<file path="src/rtl/sh4a_pkg.sv">
// Shared constants and types for the SH-4A general-register file.
// Latency: n/a (declarations only).
// Backpressure: n/a.
package sh4a_pkg;

    localparam logic [31:0] SH4A_RESET_PC = 32'hA000_0000;

    // Physical slot layout: bank 0, then the globals R8..R15, then bank 1.
    localparam logic [4:0] BANK0_BASE  = 5'd0;
    localparam logic [4:0] GLOBAL_BASE = 5'd8;
    localparam logic [4:0] BANK1_BASE  = 5'd16;
    localparam int         NUM_PHYS    = 24;

    typedef enum logic {
        CLEAR = 1'b0,
        RUN   = 1'b1
    } regfile_state_t;

endpackage

</file>
<file path="src/rtl/sh4a_bank_map.sv">
// Logical -> physical register index mapper for the banked SH-4A register file.
// Latency: purely combinational.
// Backpressure: none.
// Ports: idx (5-bit logical index), rb (SR.RB), phys (5-bit physical slot), legal.
module sh4a_bank_map
    import sh4a_pkg::*;
(
    input  logic [4:0] idx,
    input  logic       rb,
    output logic [4:0] phys,
    output logic       legal
);

    always_comb begin
        // Indices 24..31 have no register behind them.
        legal = !(idx[4] && idx[3]);
        phys  = GLOBAL_BASE + {2'b00, idx[2:0]};
        if (!idx[3]) begin
            // R0..R7 follow rb; Rn_BANK (idx 16..23) names the opposite bank.
            phys = ((idx[4] ^ rb) ? BANK1_BASE : BANK0_BASE) + {2'b00, idx[2:0]};
        end else if (idx[4]) begin
            // Illegal: park on slot 0; callers gate on legal.
            phys = BANK0_BASE;
        end
    end

endmodule

</file>
<file path="src/rtl/sh4a_banked_regfile.sv">
// SH-4A banked general-register file with N read ports, write bypass, post-reset clear and PC.
// Latency: reads registered, 1 cycle; same-cycle writes are forwarded to matching read ports.
// Backpressure: busy is high while the 24-cycle clear runs; the core must stall, writes are dropped.
// Ports: clk, reset (async, active-high), rb, rd_idx/rd_data (NUM_RD packed ports),
//        wr_en/wr_idx/wr_data, pc_load/pc_inc/pc_next/pc, busy, illegal.
module sh4a_banked_regfile
    import sh4a_pkg::*;
#(
    parameter int                 DATA_W   = 32,
    parameter int                 NUM_RD   = 2,
    parameter logic [DATA_W-1:0]  RESET_PC = DATA_W'(SH4A_RESET_PC)
) (
    input  logic                     clk,
    input  logic                     reset,
    input  logic                     rb,
    input  logic [5*NUM_RD-1:0]      rd_idx,
    output logic [DATA_W*NUM_RD-1:0] rd_data,
    input  logic                     wr_en,
    input  logic [4:0]               wr_idx,
    input  logic [DATA_W-1:0]        wr_data,
    input  logic                     pc_load,
    input  logic                     pc_inc,
    input  logic [DATA_W-1:0]        pc_next,
    output logic [DATA_W-1:0]        pc,
    output logic                     busy,
    output logic                     illegal
);

    regfile_state_t    state, state_nxt;
    logic [4:0]        clr_cnt;
    logic              clr_we;

    logic [DATA_W-1:0] regs [NUM_PHYS];
    logic [NUM_PHYS-1:0] slot_we;
    logic [DATA_W-1:0] slot_d;

    logic [4:0]        rd_phys  [NUM_RD];
    logic              rd_legal [NUM_RD];
    logic [4:0]        wr_phys;
    logic              wr_legal;
    logic              wr_ok;
    logic              any_illegal;

    // Address mappers: one per read port plus one for the write port.
    for (genvar k = 0; k < NUM_RD; k++) begin : g_rd_map
        sh4a_bank_map u_rd_map (
            .idx   (rd_idx[5*k +: 5]),
            .rb    (rb),
            .phys  (rd_phys[k]),
            .legal (rd_legal[k])
        );
    end

    sh4a_bank_map u_wr_map (
        .idx   (wr_idx),
        .rb    (rb),
        .phys  (wr_phys),
        .legal (wr_legal)
    );

    // State register and clear counter.
    always_ff @(posedge clk or posedge reset) begin
        if (reset) begin
            state   <= CLEAR;
            clr_cnt <= 5'd0;
        end else begin
            state <= state_nxt;
            if (state == CLEAR) begin
                clr_cnt <= clr_cnt + 5'd1;
            end
        end
    end

    // Next-state logic: leave CLEAR on the edge that zeroes the last slot.
    always_comb begin
        state_nxt = state;
        if (state == CLEAR && clr_cnt == 5'(NUM_PHYS - 1)) begin
            state_nxt = RUN;
        end
    end

    // State-decoded outputs.
    always_comb begin
        busy   = (state == CLEAR);
        clr_we = (state == CLEAR);
    end

    assign wr_ok = wr_en && wr_legal && !busy;

    // Per-slot write enables: the sequencer owns the array while clearing.
    always_comb begin
        slot_d = clr_we ? '0 : wr_data;
        for (int i = 0; i < NUM_PHYS; i++) begin
            slot_we[i] = clr_we ? (clr_cnt == 5'(i)) : (wr_ok && wr_phys == 5'(i));
        end
    end

    // Flop array, deliberately unreset: the clear sequencer zeroes it.
    always_ff @(posedge clk) begin
        for (int i = 0; i < NUM_PHYS; i++) begin
            if (slot_we[i]) begin
                regs[i] <= slot_d;
            end
        end
    end

    always_comb begin
        any_illegal = wr_en && !wr_legal;
        for (int k = 0; k < NUM_RD; k++) begin
            any_illegal = any_illegal || !rd_legal[k];
        end
    end

    // Read ports with write-to-read bypass on physical slot match.
    always_ff @(posedge clk or posedge reset) begin
        if (reset) begin
            rd_data <= '0;
            illegal <= 1'b0;
        end else if (busy) begin
            rd_data <= '0;
            illegal <= 1'b0;
        end else begin
            illegal <= any_illegal;
            for (int k = 0; k < NUM_RD; k++) begin
                if (!rd_legal[k]) begin
                    rd_data[k*DATA_W +: DATA_W] <= '0;
                end else if (wr_ok && wr_phys == rd_phys[k]) begin
                    rd_data[k*DATA_W +: DATA_W] <= wr_data;
                end else begin
                    rd_data[k*DATA_W +: DATA_W] <= regs[rd_phys[k]];
                end
            end
        end
    end

    // Program counter; runs independently of the clear sequencer.
    always_ff @(posedge clk or posedge reset) begin
        if (reset) begin
            pc <= RESET_PC;
        end else if (pc_load) begin
            pc <= pc_next;
        end else if (pc_inc) begin
            pc <= pc + DATA_W'(2);
        end
    end

endmodule

</file>
<file path="config.mk">
export PLATFORM = asap7
export DESIGN_NAME = sh4a_banked_regfile
export DESIGN_NICKNAME = d
export VERILOG_FILES = /design/src/rtl/sh4a_pkg.sv /design/src/rtl/sh4a_bank_map.sv /design/src/rtl/sh4a_banked_regfile.sv
export SDC_FILE = /design/constraint.sdc
export NUM_CORES = 2
export LEC_CHECK = 0
export BUFFER_PORTS_ARGS = -buffer_cell BUFx4_ASAP7_75t_R
export CORE_MARGIN = 1
export CORE_UTILIZATION = 25
export CORNER = BC
export CTS_CLUSTER_DIAMETER = 15
export CTS_CLUSTER_SIZE = 12
export DETAILED_ROUTE_END_ITERATION = 8
export GPL_TIMING_DRIVEN = 0
export HOLD_SLACK_MARGIN = 6.0
export SYNTH_ARGS = -nofsm -noshare
export SYNTH_HDL_FRONTEND = slang
export SYNTH_SLANG_ARGS = --single-unit
</file>
<file path="constraint.sdc">
# times in ps, capacitances in fF
create_clock -name clk -period 840 [get_ports clk]
set_input_delay 126 -clock clk [delete_from_list [all_inputs] [get_ports clk]]
set_output_delay 126 -clock clk [all_outputs]
set_load 10 [all_outputs]
</file>
==> impl_metrics.env <==
export IMPL_post_synth_top_count_cell="AO21x1"
export IMPL_drt_iter0_drc=1904
export IMPL_hold_buffers=0
export IMPL_finalCriticalPeriod_ps=364
export IMPL_startpoint="rd_idx[3]"
export IMPL_port_buffers=174
export IMPL_power_frac_comb=0.235
export IMPL_cts_path_max_buffers=3
export IMPL_r2r_start="state$_DFFE_PP0P_"
export IMPL_clockPowerShare=0.377
export IMPL_worst_r2r_cell_count=8
export IMPL_synth_common_cells="AO21x1, NOR2x1, DFFHQNx1"
export IMPL_cp_start_kind="primary input"
export IMPL_drc=0
export IMPL_swShare=0.290
export IMPL_cts_tree="done"
export IMPL_clk_pin_slew_worst_paths_ps=10
export IMPL_outcome="complete, no violations"
export IMPL_synth_top_cell_by_area="DFFHQNx1"
export IMPL_synthCells=5986
export IMPL_crit_family="simple AND/OR/NAND/NOR gates"
export IMPL_final_max_slew_viol_count=0
export IMPL_dr_pass1_iters=5
export IMPL_holdPathStages=2
export IMPL_ant_nets=0
export IMPL_num_fill_cells=12800
export IMPL_cp_arrival_ps=423
export IMPL_hp_start="pc[0]$_DFFE_PP0P_"
export IMPL_syn_avg_cell_area_um2=0.122
export IMPL_cts_setup_buffers=0
export IMPL_grt_pass1_wl_mm=35.8
export IMPL_reg2reg_to="regs[8][8]$_DFFE_PP_"
export IMPL_period_share=0.434
export IMPL_post_route_util=0.279
export IMPL_critPathMaxStageDelay_ps=56
export IMPL_core_region_area_mm2=0.00290
export IMPL_synth_area_leaders="DFFHQNx1, AO21x1, NOR2x1, BUFx2, DFFASRHQNx1"
export IMPL_max_slew_worst_pin_slew_ps=215
export IMPL_cp_end_kind="flip-flop"
export IMPL_min_to="pc[0]$_DFFE_PP0P_"
export IMPL_setup_viol=0
export IMPL_async_reset_ff_frac=0.118
export IMPL_finalNetCount=6432
export IMPL_die_area_mm2=0.00314
export IMPL_setup_tns_ps=0
export IMPL_drv_cap=0
export IMPL_max_vdd_ir_drop_v=0.00322
export IMPL_slowest_stage="NAND2x1"
export IMPL_die_h_um=56.1
export IMPL_finalHoldViolCount=0
export IMPL_syn2layout_area_growth_pct=10.7
export IMPL_post_drt_wl_per_cell_um=3.79
export IMPL_clock_sinks=871
export IMPL_leakage_nw=487
export IMPL_synth_yosys_seq_area_share=0.360
export IMPL_p_per_area_mw_per_mm2=6510
export IMPL_htree_levels=3
export IMPL_cts_buffers=82
export IMPL_start_util=0.252
export IMPL_track_usage=0.0958
export IMPL_switchingPower_mw=1.53
export IMPL_yosys_warnings=9
export IMPL_slew_headroom=0.329
export IMPL_rows=199
export IMPL_synth_ff_type="DFFHQNx1"
export IMPL_synth_seq_cells=871
export IMPL_vias_per_cell=8.94
export IMPL_fmax_ghz=2.75
export IMPL_intPower_mw=3.74
export IMPL_path_buf_inv=3
export IMPL_rsz0062_at_grt="false"
export IMPL_hpwl_mm=21.0
export IMPL_grt_pass1_vias=51000
export IMPL_cts_resized=0
export IMPL_fp_dieW_um=56.1
export IMPL_synth_area_um2=731
export IMPL_grt_overflow=0
export IMPL_r2r_setup_slack_ps=523
export IMPL_io_pin_count=183
export IMPL_synth_top_cell_area_share=0.306
export IMPL_yosysUniqueCellTypes=37
export IMPL_vias=62300
export IMPL_grt_max_degree=56
export IMPL_worstPathRequired_ps=898
export IMPL_critPathKind="primary input to flip-flop"
export IMPL_drive_gt1_frac=0.212
export IMPL_cp_cell_sequence="BUFx3 > INVx1 > NAND2x1 > XNOR2x2 > AND5x2 > BUFx2 > AO221x1 > OA21x2"
export IMPL_wl_mm=26.4
export IMPL_min_path_type="flip-flop to flip-flop"
export IMPL_pwr_share_seq=0.387
export IMPL_crit_fanout=10
export IMPL_clock_latency_ps=81
export IMPL_diodes=0
export IMPL_skew_ps=9.05
export IMPL_gp_congestion=0.661
export IMPL_cts_root_buf="BUFx16f"
[metrics by stage]
stage | setup slack [ps] | hold slack (ps) | cell area [um^2] | power [mW] | std cells
2_1_floorplan | 444 | 48.0 | 735 | 3.04 | 6088
3_3_place_gp | 338 | 47.2 | 771 | 3.29 | 6861
3_5_place_dp | 410 | 47.2 | 771 | 3.30 | 6862
4_1_cts | 499 | 47.7 | 809 | 5.26 | 6969
5_1_grt | 477 | 48.8 | 809 | 5.37 | 6969
6_report | 476 | 47.1 | 809 | 5.27 | 6969
[flip-flops by register name (all words and copies together) (netlist names)]
signal and count:
illegal 1, clr_cnt 5, regs 768, rd_data 64, state 1, pc 32
[cells in the final DEF (no fill, tap or decap), drive strengths merged, types with 105 or more instances in the layout]
| cell type | synthesis | routed |
|---|---|---|
| NAND2 | 266 | 266 |
| NOR2 | 972 | 972 |
| AO21 | 1446 | 1446 |
| AND2 | 139 | 139 |
| AO32 | 153 | 153 |
| INV | 370 | 373 |
| AND3 | 143 | 143 |
| OA21 | 105 | 105 |
| BUF | 622 | 899 |
| AO221 | 161 | 161 |
| OR3 | 113 | 113 |
| DFFHQN | 768 | 768 |
| AOI21 | 129 | 129 |
[power by group through the flow]
stage	logic [mW]	clock network, mW	registers (mW)
floorplan	0.985	0	2.06
global placement	1.21	0	2.08
detailed placement	1.22	0	2.08
CTS	1.22	2.00	2.04
global route	1.27	2.05	2.05
finish	1.24	1.99	2.04
[routing by layer]
layer / vias up / global-route usage / routed length, um
M7: - / 0 / 0
M6: 2 / 0.000542 / 23
M5: 12 / 0.0219 / 932
M4: 546 / 0.0342 / 3800
M3: 5760 / 0.182 / 11900
M2: 34700 / 0.230 / 9730
M1: 21300 / - / -
[final cells by class]
| type | instances | area, um^2 | share of cell area |
|---|---|---|---|
| Tie cell | 103 | 4.51 | 0.00557 |
| Clock buffer | 102 | 37.0 | 0.0457 |
| Sequential cell | 871 | 263 | 0.325 |
| Buffer | 622 | 46.3 | 0.0573 |
| Multi-Input combinational cell | 4122 | 405 | 0.501 |
| Tap cell | 599 | 17.5 | 0.0216 |
| Timing Repair Buffer | 175 | 18.1 | 0.0223 |
| Inverter | 370 | 16.2 | 0.0200 |
| Clock inverter | 5 | 1.31 | 0.00162 |
[kinds of logic (layout without fill, tap and decap cells)]
| family | Yosys count | count (layout) | share of synthesized area |
|---|---|---|---|
| AOI/OAI and AO/OA | 2386 | 2386 | 0.341 |
| and+or+nand+nor | 1698 | 1698 | 0.205 |
| buffers and inverters | 992 | 1274 | 0.0855 |
| DFF | 871 | 871 | 0.360 |
| xor gates and xnor gates | 38 | 38 | 0.00846 |
| other | 1 | 103 | 0.0000598 |
[tightest hold or removal path, cell delays in order (launching register included)]
cell	delay, ps
DFFASRHQNx1	38
INVx1	7
AO21x1	14
[how the worst max path moves through the flow]
stage / depth (start not counted) / end / slack [ps]
after floorplan: 1 / pc[29]$_DFFE_PP1P_ / 444
after global placement: 2 / pc[31]$_DFFE_PP1P_ / 338
after CTS: 10 / rd_data[10]$_DFF_PP0_ / 499
after global routing: 10 / rd_data[10]$_DFF_PP0_ / 477
after detailed placement: 10 / rd_data[10]$_DFF_PP0_ / 410
final: 8 / rd_data[4]$_DFF_PP0_ / 476
(Power assumes the default switching activity.)
